[config.mk]
export PLATFORM = ihp-sg13g2
export DESIGN_NAME = latency_pipe_flat
export DESIGN_NICKNAME = d
export VERILOG_FILES = /design/src/rtl/latency_pipe_pkg.sv /design/src/rtl/latency_pipe_if.sv /design/src/rtl/latency_tap_mux.sv /design/src/rtl/latency_pipe.sv /design/src/flat_wrapper.sv
export SDC_FILE = /design/constraint.sdc
export NUM_CORES = 1
export LEC_CHECK = 0
export BUFFER_PORTS_ARGS = -buffer_cell sg13g2_buf_2
export CAP_MARGIN = 30
export CORE_ASPECT_RATIO = 0.7
export CORE_MARGIN = 20
export CORE_UTILIZATION = 50
export CTS_CLUSTER_DIAMETER = 150
export DETAILED_ROUTE_END_ITERATION = 10
export PLACE_DENSITY = 0.67
export SYNTH_ARGS = -nofsm -noshare
export SYNTH_HDL_FRONTEND = slang
export SYNTH_SLANG_ARGS = --single-unit
export TNS_END_PERCENT = 20
[constraint.sdc]
create_clock -name clk -period 2.9 [get_ports clk]
set_input_delay 0.29 -clock clk [delete_from_list [all_inputs] [get_ports clk]]
set_output_delay 0.29 -clock clk [all_outputs]
set_load 0.01 [all_outputs]
[src/rtl/latency_pipe_pkg.sv]
// Shared helpers for the latency pipe: width math and channel slicing.
package latency_pipe_pkg;

    // Ceiling log2; clog2_f(1) == 0, clog2_f(17) == 5.
    function automatic int unsigned clog2_f(input int unsigned value);
        int unsigned result;
        result = 0;
        for (int i = 0; i < 32; i++) begin
            if ((32'd1 << i) < value) begin
                result = i + 1;
            end
        end
        return result;
    endfunction

    // Width needed to hold any delay in 0..max_latency.
    function automatic int unsigned dly_width(input int unsigned max_latency);
        return clog2_f(max_latency + 1);
    endfunction

    // LSB position of channel ch inside a packed multi-channel word.
    function automatic int unsigned ch_lo(input int unsigned ch, input int unsigned data_width);
        return ch * data_width;
    endfunction

endpackage

[src/rtl/latency_pipe_if.sv]
// Stream and configuration signals of one latency_pipe channel group.
interface latency_pipe_if #(
    parameter int unsigned DATA_WIDTH  = 8,
    parameter int unsigned NUM_CH      = 1,
    parameter int unsigned MAX_LATENCY = 16
);
    import latency_pipe_pkg::*;

    localparam int unsigned DLY_W = dly_width(MAX_LATENCY);

    logic                         en;
    logic                         flush;
    logic                         cfg_load;
    logic [DLY_W-1:0]             cfg_delay;
    logic [NUM_CH*DATA_WIDTH-1:0] din;
    logic                         din_valid;
    logic [NUM_CH*DATA_WIDTH-1:0] dout;
    logic                         dout_valid;
    logic [DLY_W-1:0]             cur_delay;
    logic                         primed;
    logic                         cfg_clamped;

    modport master (
        output en, flush, cfg_load, cfg_delay, din, din_valid,
        input  dout, dout_valid, cur_delay, primed, cfg_clamped
    );

    modport slave (
        input  en, flush, cfg_load, cfg_delay, din, din_valid,
        output dout, dout_valid, cur_delay, primed, cfg_clamped
    );

endinterface

[src/rtl/latency_tap_mux.sv]
// Selects the output tap {vld, stage} for the active delay, with a zero-delay bypass.
module latency_tap_mux #(
    parameter int unsigned WIDTH       = 8,
    parameter int unsigned MAX_LATENCY = 16,
    parameter int unsigned DLY_W       = 5
) (
    input  logic [DLY_W-1:0]                  cur_delay_i,
    input  logic [MAX_LATENCY-1:0][WIDTH-1:0] stage_i,
    input  logic [MAX_LATENCY-1:0]            vld_i,
    input  logic [WIDTH-1:0]                  din_i,
    input  logic                              din_valid_i,
    input  logic                              bypass_ok_i,
    output logic [WIDTH-1:0]                  dout_o,
    output logic                              dout_valid_o
);

    // Delay d>=1 taps stage d-1; d=0 passes the input straight through.
    always_comb begin
        dout_o       = '0;
        dout_valid_o = 1'b0;
        if (cur_delay_i == '0) begin
            dout_o       = din_i;
            dout_valid_o = din_valid_i & bypass_ok_i;
        end else begin
            for (int k = 1; k <= MAX_LATENCY; k++) begin
                if (cur_delay_i == DLY_W'(k)) begin
                    dout_o       = stage_i[k-1];
                    dout_valid_o = vld_i[k-1];
                end
            end
        end
    end

endmodule

[src/rtl/latency_pipe.sv]
// Valid-tagged delay line with run-time latency, stall, flush and fill tracking.
module latency_pipe #(
    parameter int unsigned DATA_WIDTH      = 8,
    parameter int unsigned NUM_CH          = 1,
    parameter int unsigned MAX_LATENCY     = 16,
    parameter int unsigned DEFAULT_LATENCY = 4
) (
    input logic           clk,
    input logic           rst_n,
    latency_pipe_if.slave bus
);
    import latency_pipe_pkg::*;

    localparam int unsigned W     = DATA_WIDTH * NUM_CH;
    localparam int unsigned DLY_W = dly_width(MAX_LATENCY);

    localparam logic [DLY_W-1:0] MaxDly = DLY_W'(MAX_LATENCY);
    localparam logic [DLY_W-1:0] DefDly = DLY_W'(DEFAULT_LATENCY);

    logic [MAX_LATENCY-1:0][W-1:0] stage_q, stage_d;
    logic [MAX_LATENCY-1:0]        vld_q, vld_d;
    logic [DLY_W-1:0]              cur_delay_q, cur_delay_d;
    logic [DLY_W-1:0]              fill_cnt_q, fill_cnt_d;
    logic                          cfg_clamped_q, cfg_clamped_d;

    logic flush_any;
    logic shift;

    // A config load always restarts the pipe, so it counts as a flush.
    assign flush_any = bus.flush | bus.cfg_load;
    assign shift     = bus.en & ~flush_any;

    // Next-state: flush beats shift; en=0 holds everything.
    always_comb begin
        stage_d       = stage_q;
        vld_d         = vld_q;
        cur_delay_d   = cur_delay_q;
        fill_cnt_d    = fill_cnt_q;
        cfg_clamped_d = 1'b0;

        if (flush_any) begin
            // Data stages keep stale values; only the tags need clearing.
            vld_d      = '0;
            fill_cnt_d = '0;
        end else if (bus.en) begin
            stage_d[0] = bus.din;
            vld_d[0]   = bus.din_valid;
            for (int k = 1; k < MAX_LATENCY; k++) begin
                stage_d[k] = stage_q[k-1];
                vld_d[k]   = vld_q[k-1];
            end
            if (fill_cnt_q < cur_delay_q) begin
                fill_cnt_d = fill_cnt_q + 1'b1;
            end
        end

        if (bus.cfg_load) begin
            if (bus.cfg_delay > MaxDly) begin
                cur_delay_d   = MaxDly;
                cfg_clamped_d = 1'b1;
            end else begin
                cur_delay_d = bus.cfg_delay;
            end
        end
    end

    // State registers with asynchronous clear.
    always_ff @(posedge clk or negedge rst_n) begin
        if (!rst_n) begin
            stage_q       <= '0;
            vld_q         <= '0;
            cur_delay_q   <= DefDly;
            fill_cnt_q    <= '0;
            cfg_clamped_q <= 1'b0;
        end else begin
            stage_q       <= stage_d;
            vld_q         <= vld_d;
            cur_delay_q   <= cur_delay_d;
            fill_cnt_q    <= fill_cnt_d;
            cfg_clamped_q <= cfg_clamped_d;
        end
    end

    latency_tap_mux #(
        .WIDTH       (W),
        .MAX_LATENCY (MAX_LATENCY),
        .DLY_W       (DLY_W)
    ) u_tap_mux (
        .cur_delay_i  (cur_delay_q),
        .stage_i      (stage_q),
        .vld_i        (vld_q),
        .din_i        (bus.din),
        .din_valid_i  (bus.din_valid),
        .bypass_ok_i  (shift),
        .dout_o       (bus.dout),
        .dout_valid_o (bus.dout_valid)
    );

    assign bus.cur_delay   = cur_delay_q;
    assign bus.primed      = (fill_cnt_q == cur_delay_q);
    assign bus.cfg_clamped = cfg_clamped_q;

endmodule

[src/flat_wrapper.sv]
// flat-port wrapper written by rule: the top's interface ports become plain ports
module latency_pipe_flat import latency_pipe_pkg::*;
#(
    parameter int unsigned DATA_WIDTH      = 8,
    parameter int unsigned NUM_CH          = 1,
    parameter int unsigned MAX_LATENCY     = 16,
    parameter int unsigned DEFAULT_LATENCY = 4
)
  (clk, rst_n, bus_en, bus_flush, bus_cfg_load, bus_cfg_delay, bus_din, bus_din_valid, bus_dout, bus_dout_valid, bus_cur_delay, bus_primed, bus_cfg_clamped);
  latency_pipe_if #(.DATA_WIDTH(DATA_WIDTH), .NUM_CH(NUM_CH), .MAX_LATENCY(MAX_LATENCY)) bus_i ();
  input logic clk;
  input logic rst_n;
  input wire logic [$bits(bus_i.en)-1:0] bus_en;
  input wire logic [$bits(bus_i.flush)-1:0] bus_flush;
  input wire logic [$bits(bus_i.cfg_load)-1:0] bus_cfg_load;
  input wire logic [$bits(bus_i.cfg_delay)-1:0] bus_cfg_delay;
  input wire logic [$bits(bus_i.din)-1:0] bus_din;
  input wire logic [$bits(bus_i.din_valid)-1:0] bus_din_valid;
  output wire logic [$bits(bus_i.dout)-1:0] bus_dout;
  output wire logic [$bits(bus_i.dout_valid)-1:0] bus_dout_valid;
  output wire logic [$bits(bus_i.cur_delay)-1:0] bus_cur_delay;
  output wire logic [$bits(bus_i.primed)-1:0] bus_primed;
  output wire logic [$bits(bus_i.cfg_clamped)-1:0] bus_cfg_clamped;
  assign bus_i.en = bus_en;
  assign bus_i.flush = bus_flush;
  assign bus_i.cfg_load = bus_cfg_load;
  assign bus_i.cfg_delay = bus_cfg_delay;
  assign bus_i.din = bus_din;
  assign bus_i.din_valid = bus_din_valid;
  assign bus_dout = bus_i.dout;
  assign bus_dout_valid = bus_i.dout_valid;
  assign bus_cur_delay = bus_i.cur_delay;
  assign bus_primed = bus_i.primed;
  assign bus_cfg_clamped = bus_i.cfg_clamped;
  latency_pipe #(.DATA_WIDTH(DATA_WIDTH), .NUM_CH(NUM_CH), .MAX_LATENCY(MAX_LATENCY), .DEFAULT_LATENCY(DEFAULT_LATENCY)) u_core (.clk(clk), .rst_n(rst_n), .bus(bus_i));
endmodule
[ihp-sg13g2_excerpts/config.mk]
# Some lines of ihp-sg13g2/config.mk
# A value set with ?= is a default, which the design's own settings replace.
export DONT_USE_CELLS += \
sg13g2_lgcp_1 \
sg13g2_sighold \
sg13g2_slgcp_1 \
sg13g2_dfrbp_2
export MIN_ROUTING_LAYER    ?= Metal2
export MAX_ROUTING_LAYER    ?= Metal5
[ihp-sg13g2_excerpts/tech.lef]
# Some lines of ihp-sg13g2/lef/sg13g2_tech.lef
LAYER Metal1
  TYPE ROUTING ;
  DIRECTION HORIZONTAL ;
  PITCH 0.42 ;
  WIDTH 0.16 ;
END Metal1
LAYER Metal2
  TYPE ROUTING ;
  DIRECTION VERTICAL ;
  PITCH 0.48 ;
  WIDTH 0.20 ;
END Metal2
LAYER Metal3
  TYPE ROUTING ;
  DIRECTION HORIZONTAL ;
  PITCH 0.42 ;
  WIDTH 0.20 ;
END Metal3
LAYER Metal4
  TYPE ROUTING ;
  DIRECTION VERTICAL ;
  PITCH 0.48 ;
  WIDTH 0.20 ;
END Metal4
LAYER Metal5
  TYPE ROUTING ;
  DIRECTION HORIZONTAL ;
  PITCH 0.42 ;
  WIDTH 0.20 ;
END Metal5
# Some lines of ihp-sg13g2/lef/sg13g2_stdcell.lef
SITE CoreSite
  CLASS CORE ;
  SIZE 0.48 BY 3.78 ;
END CoreSite
[ihp-sg13g2_excerpts/setRC.tcl]
# Some lines of ihp-sg13g2/setRC.tcl
# Resistance in kohm and capacitance in pF, per um of wire. Final timing uses extracted values instead.
set_layer_rc -layer Metal2 -resistance 2.53519E-03 -capacitance 1.69121E-04
set_layer_rc -layer Metal3 -resistance 1.54329E-03 -capacitance 1.82832E-04
set_layer_rc -layer Metal4 -resistance 6.31424E-04 -capacitance 1.66454E-04
set_layer_rc -layer Metal5 -resistance 6.84051E-04 -capacitance 8.57431E-05
set_wire_rc -signal -resistance 2.07259E-03 -capacitance 1.73072E-04
set_wire_rc -clock -resistance 2.48603E-03 -capacitance 1.44812E-04
[ihp-sg13g2_excerpts/cells.lib]
/* Excerpt of the cell library that the flow read, with its values unchanged. Cells: for some kinds
   of gate, the type with the most total area after synthesis of the first run. Some cells of the
   worst setup path after synthesis of the first run are included. Delay tables are given for some
   arcs of that path. Everything else is left out. */
/* ihp-sg13g2/lib/sg13g2_stdcell_typ_1p20V_25C.lib */
library (sg13g2_stdcell_typ_1p20V_25C) {
  delay_model : table_lookup;
  capacitive_load_unit (1,pf);
  leakage_power_unit : "1pW";
  time_unit : "1ns";
  voltage_unit : "1V";
  nom_temperature : 25;
  nom_voltage : 1.2;
  operating_conditions (sg13g2_stdcell_typ_1p20V_25C) {
    process : 1;
    temperature : 25;
    voltage : 1.2;
  }
  lu_table_template (TIMING_DELAY_7x7ds1) {
    variable_1 : input_net_transition;
    variable_2 : total_output_net_capacitance;
  }
  cell (sg13g2_a22oi_1) {
    area : 10.8486;
    cell_leakage_power : 138.865;
    pin (Y) {
      direction : "output";
      function : "!((A1*A2)+(B1*B2))";
    }
    pin (A1) {
      direction : "input";
      capacitance : 0.00310361;
      rise_capacitance : 0.00308057;
      fall_capacitance : 0.00312665;
    }
    pin (A2) {
      direction : "input";
      capacitance : 0.00309569;
      rise_capacitance : 0.00314706;
      fall_capacitance : 0.00304433;
    }
    pin (B1) {
      direction : "input";
      capacitance : 0.00303787;
      rise_capacitance : 0.00317505;
      fall_capacitance : 0.0029007;
    }
    pin (B2) {
      direction : "input";
      capacitance : 0.00301539;
      rise_capacitance : 0.00307879;
      fall_capacitance : 0.002952;
    }
  }
  cell (sg13g2_dfrbpq_1) {
    area : 48.9888;
    cell_leakage_power : 510.516;
    pin (Q) {
      direction : "output";
      function : "IQ";
      timing () {
        related_pin : "CLK";
        timing_sense : non_unate;
        timing_type : rising_edge;
        cell_rise (TIMING_DELAY_7x7ds1) {
          index_1 ("0.0186, 0.0966, 0.174, 0.3294, 0.6408, 1.263, 2.5074");
          index_2 ("0.001, 0.0234, 0.039, 0.0648, 0.108, 0.18, 0.3");
          values ( \
            "0.156312, 0.221556, 0.264872, 0.336742, 0.456284, 0.655461, 0.98727", \
            "0.193883, 0.259702, 0.303134, 0.374646, 0.494267, 0.693571, 1.02603", \
            "0.219552, 0.28525, 0.328671, 0.400172, 0.519756, 0.718981, 1.05283", \
            "0.258003, 0.323679, 0.367198, 0.438686, 0.558207, 0.75734, 1.0894", \
            "0.313349, 0.378983, 0.422406, 0.494019, 0.613563, 0.812697, 1.14462", \
            "0.389671, 0.455303, 0.498808, 0.570266, 0.689911, 0.889149, 1.22102", \
            "0.492522, 0.55849, 0.601935, 0.673454, 0.793027, 0.992345, 1.32417" \
          );
        }
      }
    }
    pin (CLK) {
      direction : "input";
      capacitance : 0.00276968;
      rise_capacitance : 0.00296935;
      fall_capacitance : 0.00253673;
    }
    pin (D) {
      direction : "input";
      capacitance : 0.00141962;
      rise_capacitance : 0.00140953;
      fall_capacitance : 0.00142972;
    }
    pin (RESET_B) {
      direction : "input";
      capacitance : 0.00508666;
      rise_capacitance : 0.00509659;
      fall_capacitance : 0.00507838;
    }
    ff (IQ,IQN) {
      clear : "RESET_B'";
      clocked_on : "CLK";
      next_state : "D";
    }
  }
  cell (sg13g2_mux2_1) {
    area : 18.144;
    cell_leakage_power : 246.339;
    pin (X) {
      direction : "output";
      function : "(!S*A0)+(S*A1)";
    }
    pin (A0) {
      direction : "input";
      capacitance : 0.00278055;
      rise_capacitance : 0.00282301;
      fall_capacitance : 0.00273808;
    }
    pin (A1) {
      direction : "input";
      capacitance : 0.00288461;
      rise_capacitance : 0.0029269;
      fall_capacitance : 0.00284232;
    }
    pin (S) {
      direction : "input";
      capacitance : 0.00505031;
      rise_capacitance : 0.00509659;
      fall_capacitance : 0.00500403;
    }
  }
  cell (sg13g2_nand2_1) {
    area : 7.2576;
    cell_leakage_power : 81.2456;
    pin (Y) {
      direction : "output";
      function : "!(A*B)";
    }
    pin (A) {
      direction : "input";
      capacitance : 0.00288593;
      rise_capacitance : 0.00292764;
      fall_capacitance : 0.00284422;
    }
    pin (B) {
      direction : "input";
      capacitance : 0.00297812;
      rise_capacitance : 0.00309603;
      fall_capacitance : 0.0028602;
    }
  }
  cell (sg13g2_nand3b_1) {
    area : 12.7008;
    pin (Y) {
      direction : "output";
      function : "!(!A_N*B*C)";
      timing () {
        related_pin : "A_N";
        timing_sense : positive_unate;
        timing_type : combinational;
        cell_rise (TIMING_DELAY_7x7ds1) {
          index_1 ("0.0186, 0.0966, 0.174, 0.3294, 0.6408, 1.263, 2.5074");
          index_2 ("0.001, 0.0234, 0.039, 0.0648, 0.108, 0.18, 0.3");
          values ( \
            "0.0549079, 0.1195, 0.162832, 0.234508, 0.354152, 0.553448, 0.885461", \
            "0.088347, 0.153572, 0.19705, 0.268636, 0.388261, 0.587871, 0.919588", \
            "0.109583, 0.17525, 0.218786, 0.290191, 0.409819, 0.609231, 0.94149", \
            "0.139806, 0.207043, 0.25019, 0.321721, 0.441278, 0.640783, 0.972894", \
            "0.180736, 0.252942, 0.295869, 0.367354, 0.48638, 0.685741, 1.01781", \
            "0.236668, 0.320865, 0.363197, 0.434253, 0.55363, 0.751948, 1.08296", \
            "0.308638, 0.411987, 0.459141, 0.530151, 0.649159, 0.848522, 1.18019" \
          );
        }
      }
    }
    pin (A_N) {
      direction : "input";
      capacitance : 0.00222256;
      rise_capacitance : 0.00225252;
      fall_capacitance : 0.00219259;
    }
    pin (B) {
      direction : "input";
      capacitance : 0.00297309;
      rise_capacitance : 0.00307879;
      fall_capacitance : 0.00286738;
    }
    pin (C) {
      direction : "input";
      capacitance : 0.00298984;
      rise_capacitance : 0.00311115;
      fall_capacitance : 0.00286853;
    }
  }
  cell (sg13g2_nor2b_1) {
    area : 9.072;
    pin (Y) {
      direction : "output";
      function : "!(A+!B_N)";
      timing () {
        related_pin : "A";
        timing_sense : negative_unate;
        timing_type : combinational;
        cell_fall (TIMING_DELAY_7x7ds1) {
          index_1 ("0.0186, 0.0966, 0.174, 0.3294, 0.6408, 1.263, 2.5074");
          index_2 ("0.001, 0.0234, 0.039, 0.0648, 0.108, 0.18, 0.3");
          values ( \
            "0.0218649, 0.0737125, 0.108211, 0.165156, 0.260477, 0.419347, 0.684112", \
            "0.0430792, 0.119788, 0.157283, 0.215415, 0.310776, 0.469645, 0.734273", \
            "0.0544813, 0.15415, 0.198173, 0.261727, 0.359744, 0.518857, 0.783385", \
            "0.0687593, 0.205549, 0.262289, 0.339516, 0.449647, 0.615229, 0.880707", \
            "0.0872191, 0.280762, 0.358065, 0.460062, 0.597672, 0.79008, 1.07372", \
            "0.108967, 0.384378, 0.495463, 0.635317, 0.822715, 1.06855, 1.40809", \
            "0.130693, 0.515384, 0.677396, 0.882971, 1.1426, 1.48354, 1.92662" \
          );
        }
      }
    }
    pin (A) {
      direction : "input";
      capacitance : 0.00292348;
      rise_capacitance : 0.00299738;
      fall_capacitance : 0.00284958;
    }
    pin (B_N) {
      direction : "input";
      capacitance : 0.00226593;
      rise_capacitance : 0.00229613;
      fall_capacitance : 0.00223574;
    }
  }
}
* After elaboration in Yosys (flattened, before gate mapping) *
Cells that the tools add are included.

storage, ports and cells
  register bits = 155
  word-level logic and storage cells = 91

operators by class
  muxes and demuxes = 42
  eq/ne operators = 17
  magnitude comparators = 2
  bitwise gates (word level) = 4
  reduce and logical (&&, ||, !) cells = 5
  add/subtract/negate cells = 1

operators by type and width
  kind                                                                   count
  8-bit two-way mux                                                      17
  5-bit by 4-bit equality test with 1-bit output, second input constant  8
  16-bit two-way mux                                                     2
  5-bit by 3-bit equality test with 1-bit output, second input constant  4
  5-bit two-way mux                                                      4
  1-bit two-way mux                                                      19
  5-bit by 2-bit equality test with 1-bit output, second input constant  2
  5-bit by 1-bit adder with 5-bit output, second input constant          1
  5-bit by 1-bit equality test with 1-bit output, second input constant  1
  5-bit equality test                                                    1
  5-bit equality test, second input constant                             1
  5-bit > comparator, second input constant                              1
  5-bit zero test                                                        1
  5-bit < comparator                                                     1
  2-bit AND reduction                                                    2
  2-bit nonzero test                                                     2
  1-bit AND                                                              2
  1-bit inverter                                                         1
  1-bit bitwise OR                                                       1

* Logic depth before layout (Yosys ltp) *
Gate-level depths: netlist of the first run.

  depth after elaboration = 18
  mapped depth = 8
  gate-level depth less buffers = 5

* Cells and area by module *
From an unflattened synthesis of the first run, not the netlist that was laid out.

second synthesis, totals
  cell total of the unflattened synthesis = 635
  area total of the unflattened synthesis = 13697.4 um^2

by module, submodules not included
  module           cells an instance  sequential area each (um^2)  area an instance (um^2)  instances
  latency_pipe     411                7593.3                       11176.7                  1
  latency_tap_mux  224                0.0                          2520.7                   1

* Worst setup path after synthesis of the first run *
No wires, ideal clock.

  kind = register to output
  start point = register u_core.cur_delay_q[4], in the netlist u_core.bus.cur_delay[4]
  end point = output bus_dout[2]
  buffers on the path = 3
  stages on the path, launching flop included = 9
  data arrival time = 1051 ps
  setup slack = 1559 ps
  required time = 2610 ps
  cells stage by stage = dfrbpq_1 > buf_16 > nand3b_1 > buf_1 > nor2b_1 > buf_8 > a22oi_1 > and4_1 > nand4_1

on the way
  cells in the longest elaborated chain, start to end = 18
  elaborated cells on any way between the ends = 34
  those cells by class = eq/ne (16); mux (17); reduce/logical (1)

RTL lines
  item                                            RTL line               source
  start, declared                                 latency_pipe.sv:22     logic [DLY_W-1:0] cur_delay_q, cur_delay_d;
  start signal, assigned                          latency_pipe.sv:72     cur_delay_q <= DefDly;
  start signal, assigned                          latency_pipe.sv:78     cur_delay_q <= cur_delay_d;
  5-bit by 1-bit equality test with 1-bit output  latency_tap_mux.sv:26  if (cur_delay_i == DLY_W'(k)) begin
  8-bit two-way mux (16 in a row)                 latency_tap_mux.sv:26
  8-bit two-way mux *                             latency_tap_mux.sv:21  if (cur_delay_i == '0) begin
  end, declared                                   flat_wrapper.sv:19     output wire logic [$bits(bus_i.dout)-1:0] bus_dout;

Mark *: on every way between the ends. The rest lies on a longest branch, timed or not.

* Worst setup path after layout of the first run *
  start point = register u_core.cur_delay_q[1], in the netlist u_core.bus.cur_delay[1]
  end point = output bus_dout[3]

Same word-level chain as after synthesis.

* Cells and area after synthesis of the first run, for the excerpt's cell types *
cells by type
  library cell      count  area (um^2)
  dfrbpq_1          155    7593.3
  mux2_1            130    2358.7
  a22oi_1           72     781.1
  nand2_1           31     225.0
  nor2b_1           5      45.4
  nand3b_1          2      25.4
  other types (30)  163    1892.4
  total             558    12921.2

* Worst setup path after synthesis of the first run, arc by arc *
No wires, ideal clock.

start of the path
  kind = register to output
  launch clock arrival = 0.0000 ns

arc by arc
  library cell  pins    edges       input transition (ns)  fanout  output load (pF)  arc delay (ns)
  dfrbpq_1      CLK->Q  rise->rise  0.0000                 2       0.0273            0.2234
  buf_16        A->X    rise->rise  0.1189                 8       0.0212            0.1047
  nand3b_1      A_N->Y  rise->rise  0.0241                 1       0.0023            0.0610
  buf_1         A->X    rise->rise  0.0399                 4       0.0203            0.1154
  nor2b_1       A->Y    rise->fall  0.0914                 1       0.0084            0.0665
  buf_8         A->X    fall->fall  0.0465                 9       0.0260            0.0852
  a22oi_1       B1->Y   fall->rise  0.0262                 1       0.0026            0.0692
  and4_1        D->X    rise->rise  0.0630                 1       0.0031            0.1634
  nand4_1       D->Y    rise->fall  0.0397                 1       0.0100            0.1618

at the end point
  data arrival time = 1.0507 ns
  required time = 2.6100 ns
  setup slack = 1.5593 ns

==> impl_metrics.tcl, run 1 <==
set metrics [dict create \
    critPathArrivalTime_ns 2.02 \
    dpl.hpwl_mm 17.48 \
    cts_tree "done" \
    path_clk_slew_ns 0.03 \
    crit_top_cell "buf_1" \
    crit_cells 8 \
    criticalPathCategory "flop to output port" \
    drv_fanout 1 \
    ios 35 \
    die-area_um2 40510 \
    gp_congestion 0.4804 \
    synth_cell_types 36 \
    fin_hold_ws_ns 0.1100 \
    layout_commonest_cell "dfrbpq_1" \
    layout_common_cells "dfrbpq_1 (155), mux2_1 (130), buf_1 (73)" \
    drive_above_1_share_pct 14.87 \
    port_buffers 34 \
    ir_drop_mv 5.621 \
    combPwrFrac_pct 7.5 \
    setup_violations 0 \
    syn_nets 577 \
    slowest_stage "nor4_2" \
    rsz0062_at_grt "false" \
    r2r_start "u_core.bus.cur_delay[2]" \
    skew_ns 0.007027 \
    clock_path_buffers 3 \
    internal_power_mw 5.436 \
    violations "max-fanout violations" \
    cts-root-buf "buf_8" \
    cts_max_level 5 \
    cts-resized-gates 0 \
    grt_first_pass_wirelength_mm 38.08 \
    end_kind "output port" \
    hold_viol 0 \
    grt_max_degree 17 \
    via_per_inst 7.293 \
    setup_tns_ns 0 \
    cts_hold_buf 0 \
    ys_seq_area_share_pct 58.77 \
    reg2reg_depth 6 \
    first_global_vias 5261 \
    power_mw 6.590 \
    drv_slew 0 \
    netlist_top_cells_area "dfrbpq_1 (59%), mux2_1 (18%), a22oi_1 (6.0%), nand2_1 (1.7%), nand2b_1 (1.5%)" \
    start_kind "flop" \
    cpPeakStageDelay_ns 0.40 \
    core.rowCount 34 \
    core_um2 24680 \
    ant_nets 0 \
    first_iter_violations 314 \
    areaGrowthSynthToFinish_pct 14.60 \
    worstPathCellList "buf_1 > or2_1 > nor4_2 > buf_1 > a22oi_1 > and3_1 > nand4_1 > buf_2" \
    p_sw_share_pct 17.50 \
    syn_area_um2 12920 \
    synth_top_cell_by_area "dfrbpq_1" \
    cap_violations 0 \
    pwr-share-clk_pct 35.8 \
    post-route-period-util_pct 79.69 \
    die_w_um 232.2 \
    taps 0 \
    fill_cells 1188 \
    p_seq_share_pct 56.6 \
    synth-seq-cells 155 \
    finalNetCount 702 \
    die_h_um 174.5 \
    routedWlPerCell_um 35.71 \
    ys_warn_count 1 \
    first_pass_iters 4 \
    drc_errors 0 \
    num_vias 5003 \
    status "finished, violations left" \
    period_minus_slack_ns 2.311 \
    hold_path_depth 3 \
    p_leak_nw 729.2 \
    grt_overflow 0 \
    p_per_area_nw_per_um2 445.0 \
    synth-main-ff-cell "dfrbpq_1" \
    synth_top_area_share_pct 58.77 \
    hp-class "input pin to flop" \
    wl_mm 24.50 \
    cp_top_family "simple AND/OR/NAND/NOR gates" \
    fmax_ghz 0.4327 \
    path_buf_inv 3 \
    diodes 0 \
    initial_core_util_pct 52.37 \
    antenna_found_initial 0 \
    tightestPinTransition_ns 0.6788 \
    crit_fanout 6 \
    crit_start "u_core.bus.cur_delay[1]" \
    slew-limit-headroom_pct 72.93 \
    syn_area_per_cell_um2 23.16 \
    hold_path.startpoint "bus_din_valid" \
    p_switching_mw 1.153 \
    syn_inst 558 \
    grt_util_all_layers_pct 8.072 \
    cts_buffers 49 \
    clkLatencyLatePin_ns 0.37 \
    cts_setup_buffers 0 \
    cp.required_ns 2.61 \
    cts_sinks 155 \
]
-- power groups by stage --
stage | Clock (mW) | Sequential (mW) | Combinational, mW
3_5_place_dp | 0 | 3.76 | 0.488
2_1_floorplan | 0 | 3.66 | 0.382
5_1_grt | 2.47 | 3.77 | 0.538
6_report | 2.36 | 3.73 | 0.495
4_1_cts | 2.37 | 3.74 | 0.498
3_3_place_gp | 0 | 3.74 | 0.480
-- routing by layer --
| metal | vias up | global-route usage (%) | wire, um |
|---|---|---|---|
| Metal5 | - | 0 | 35 |
| Metal1 | 2453 | - | - |
| Metal2 | 2419 | 19.23 | 12110 |
| Metal3 | 127 | 13.65 | 11550 |
| Metal4 | 4 | 0 | 798 |
-- cell usage after synthesis, types with 3 or more instances --
library cell and n:
mux2_1 130, buf_2 13, a22oi_1 72, nand2b_1 21, dfrbpq_1 155, nor4_2 3
and3_1 7, nor2_2 3, and4_1 7, nand2_1 31, a21oi_1 18, nand3_1 3
or3_1 3, or2_1 4, nor2b_1 5, nor2_1 5, inv_1 5, nor3_2 9
buf_1 10, nand4_1 13, and2_1 5, o21ai_1 12, buf_8 6, buf_16 3
-- final timing paths --
path / end / slack (ns)
worst max-delay path: bus_dout[3] / 0.59
worst min-delay path: u_core.vld_q[0] / 0.11
worst max register to register: u_core.fill_cnt_q[3] / 1.40
worst min register to register: u_core.vld_q[12] / 0.31
max in group asynchronous: u_core.stage_q[20] / 1.94
min in group asynchronous: u_core.stage_q[61] / 0.33
-- flip-flops by register name (all words and copies together) (netlist names) --
signal	flops
u_core.stage_q	128
u_core.vld_q	16
u_core.bus.cur_delay	5
u_core.fill_cnt_q	5
u_core.bus.cfg_clamped	1
-- logic make-up (layout without fill, tap and decap cells) --
family | Yosys count | count (layout) | synth area share, %
DFF | 155 | 155 | 58.77
muxes | 130 | 130 | 18.25
and+or+nand+nor | 128 | 128 | 10.31
AOI/OAI and AO/OA | 104 | 104 | 8.362
buffers and inverters | 39 | 167 | 4.086
xor gates and xnor gates | 2 | 2 | 0.2247
-- metrics by stage --
step	instances	worst slack, ns	area (um2)	util (%)
floorplan	558	1.559	12920	-
detailed placement	632	0.9835	13280	53.82
finish	686	0.5891	14810	60.02
CTS	686	0.5666	14810	60.02
global placement	632	0.9854	13280	53.82
global route	686	0.4475	14810	60.02
-- final cells by class --
class	count	area (um2)	area share, %
Sequential cell	155	7593	51.27
Inverter	6	45.36	0.3063
Clock inverter	5	27.22	0.1838
Clock buffer	49	1504	10.16
Timing Repair Buffer	107	838.3	5.660
Multi-Input combinational cell	364	4803	32.43
-- tightest hold or removal path, delay by kind of cell --
kind,cells,cell delay (ns)
simple gates,1,0.04
buf+inv,1,0.06
compound gates,1,0.04
No activity file was read; power rests on OpenSTA's default activity.
==> run 2: changes to the inputs <==
--- a/config.mk
+++ b/config.mk
@@ -12,7 +12,7 @@
 export CORE_UTILIZATION = 50
 export CTS_CLUSTER_DIAMETER = 150
 export DETAILED_ROUTE_END_ITERATION = 10
-export PLACE_DENSITY = 0.67
+export PLACE_DENSITY = 0.7
 export SYNTH_ARGS = -nofsm -noshare
 export SYNTH_HDL_FRONTEND = slang
 export SYNTH_SLANG_ARGS = --single-unit
==> constraint.sdc (replaced) <==
create_clock -name clk -period 2 [get_ports clk]
set_input_delay 0.2 -clock clk [delete_from_list [all_inputs] [get_ports clk]]
set_output_delay 0.2 -clock clk [all_outputs]
set_load 0.01 [all_outputs]
==> impl_metrics.tcl, run 2 (synthesis gave the netlist of run 1 again) <==
set metrics [dict create \
    layout_commonest_cell "dfrbpq_1" \
    core_um2 24680 \
    ios 35 \
    path_clk_slew_ns 0.03 \
    first_global_vias 5259 \
    violations "max-fanout violations" \
    grt_max_degree 17 \
    post-route-util_pct 61.40 \
    fill_cells 1144 \
    period_minus_slack_ns 1.870 \
    worstPathCellList "buf_2 > or2_2 > buf_1 > nor4_2 > buf_2 > a22oi_1 > and4_1 > nand4_1 > buf_2" \
    cts_max_level 5 \
    grt_overflow 0 \
    wl_metal3_mm 11.51 \
    clkLatencyLatePin_ns 0.37 \
    power_mw 9.585 \
    end_kind "output port" \
    slowest_stage "dfrbpq_1" \
    dpl.hpwl_mm 17.36 \
    die-area_um2 40510 \
    first_iter_violations 268 \
    layout_common_cells "dfrbpq_1 (155), mux2_1 (130), a22oi_1 (72), buf_1 (72), buf_2 (59)" \
    areaGrowthSynthToFinish_pct 17.24 \
    status "finished, violations left" \
    rsz0062_at_grt "false" \
    p_leak_nw 721.5 \
    num_vias 5131 \
    drt-metal2-wl_mm 12.25 \
    largest_reg_flops 128 \
    fmax_ghz 0.5348 \
    diodes 0 \
    ir_drop_mv 11.66 \
    routedWlPerCell_um 34.16 \
    cts_sinks 155 \
    antenna_found_initial 0 \
    pwr-share-clk_pct 35.7 \
    wl_mm 24.46 \
    cts_tree "done" \
    internal_power_mw 7.902 \
    crit_top_cell "buf_2" \
    wl_metal4_um 618 \
    ant_nets 0 \
    cp.required_ns 1.80 \
    finalNetCount 732 \
    r2r_setup_slack_ns 0.47 \
    drv_slew 0 \
    drc_errors 0 \
    fin_ws_ns 0.1303 \
    die_w_um 232.2 \
    clock_path_buffers 3 \
    cpPeakStageDelay_ns 0.23 \
    cts-root-buf "buf_8" \
    path_buf_inv 4 \
    dp_slack_ns 0.3739 \
    cp_top_family "simple AND/OR/NAND/NOR gates" \
    drv_fanout 1 \
    tightestPinTransition_ns 0.4441 \
    initial_core_util_pct 52.37 \
    setup_violations 0 \
    cts_buffers 49 \
    via_per_inst 7.166 \
    crit_fanout 6 \
    combPwrFrac_pct 7.6 \
    first_pass_iters 4 \
    top_regs "u_core.stage_q x128, u_core.vld_q x16" \
    die_h_um 174.5 \
    cap_violations 0 \
    gp_congestion 0.4777 \
    drive_above_1_share_pct 18.85 \
    p_switching_mw 1.683 \
    p_seq_share_pct 56.6 \
    slew-limit-headroom_pct 82.29 \
    taps 0 \
    core.rowCount 34 \
    post-route-period-util_pct 93.49 \
    hold_viol 0 \
    p_per_area_nw_per_um2 632.6 \
    grt_util_all_layers_pct 7.932 \
    port_buffers 34 \
    p_sw_share_pct 17.55 \
    grt_first_pass_wirelength_mm 37.66 \
    critPathArrivalTime_ns 1.67 \
    start_kind "flop" \
    criticalPathCategory "flop to output port" \
    hp-class "input pin to flop" \
    largest_register "u_core.stage_q" \
    skew_ns 0.007761 \
]
## run 2: changes by cell type in the layout (fill, tap and decap cells not counted)
cell           delta
and2_1            -1
and2_2            +1
buf_1             -1
buf_2            +25
buf_4             +2
buf_8             +2
dlygate4sd3_1     +2
nand2b_1          -1
nand2b_2          +1
nor2b_1           -1
nor2b_2           +1
or2_1             -1
or2_2             +1
## run 2: worst register-to-register path, delay by kind of cell, from the launching register on
kind,cells,stage delay [ns]
compound gates,1,0.34
simple gates,2,0.29
flops,1,0.29
buf+inv,1,0.20
mux,1,0.17
xor+xnor,1,0.13
## run 2: metal layers
layer	global-route usage, %	up-vias	part of all wire (%)
Metal1	-	2512	-
Metal2	18.35	2478	50
Metal3	13.65	134	47
Metal4	0.1077	7	2.5
Metal5	0.1101	-	0.29
## run 2: area by class of cell
class,instances,area (um2),share of cell area [%]
Timing Repair Buffer,137,1167,7.700
Clock buffer,49,1504,9.927
Clock inverter,5,27.22,0.1796
Sequential cell,155,7593,50.11
Inverter,6,45.36,0.2994
Multi-Input combinational cell,364,4815,31.78
## run 2: power groups by stage
stage / clock, mW / sequential, mW / combinational (mW)
after floorplan: 0 / 5.31 / 0.554
after global placement: 0 / 5.45 / 0.699
after detailed placement: 0 / 5.46 / 0.715
after CTS: 3.43 / 5.43 / 0.728
after global routing: 3.57 / 5.49 / 0.792
final: 3.43 / 5.43 / 0.732
## run 2: final timing paths
| path | start | endpoint | cells past startpoint |
|---|---|---|---|
| max | u_core.bus.cur_delay[4] | bus_dout[0] | 9 |
| max reg2reg | u_core.bus.cur_delay[3] | u_core.fill_cnt_q[3] | 6 |
| max in group asynchronous | rst_n | u_core.bus.cfg_clamped | 4 |
| min reg2reg | u_core.vld_q[15] | u_core.vld_q[15] | 2 |
| min | bus_din_valid | u_core.vld_q[0] | 3 |
| min in group asynchronous | rst_n | u_core.stage_q[67] | 1 |
## run 2: stage by stage
| stage | instances | hold slack [ns] | setup TNS, ns | cell area (um2) |
|---|---|---|---|---|
| floorplan | 558 | 0.2809 | 0 | 12920 |
| detailed placement | 643 | 0.2994 | 0 | 13410 |
| CTS | 699 | 0.003657 | -0.001488 | 14970 |
| finish | 716 | 0.01870 | 0 | 15150 |
| global placement | 643 | 0.2984 | 0 | 13410 |
| global route | 716 | 0.007163 | 0 | 15150 |
## run 2: what timing repair did
action | CTS | global route
endpoints found under the hold margin | 1 | 1
setup endpoints to repair | 6 | 9
resized for setup | 2 | 12
pin swaps | 2 | 9
hold buffers | 1 | 1
setup buffers | 1 | 16
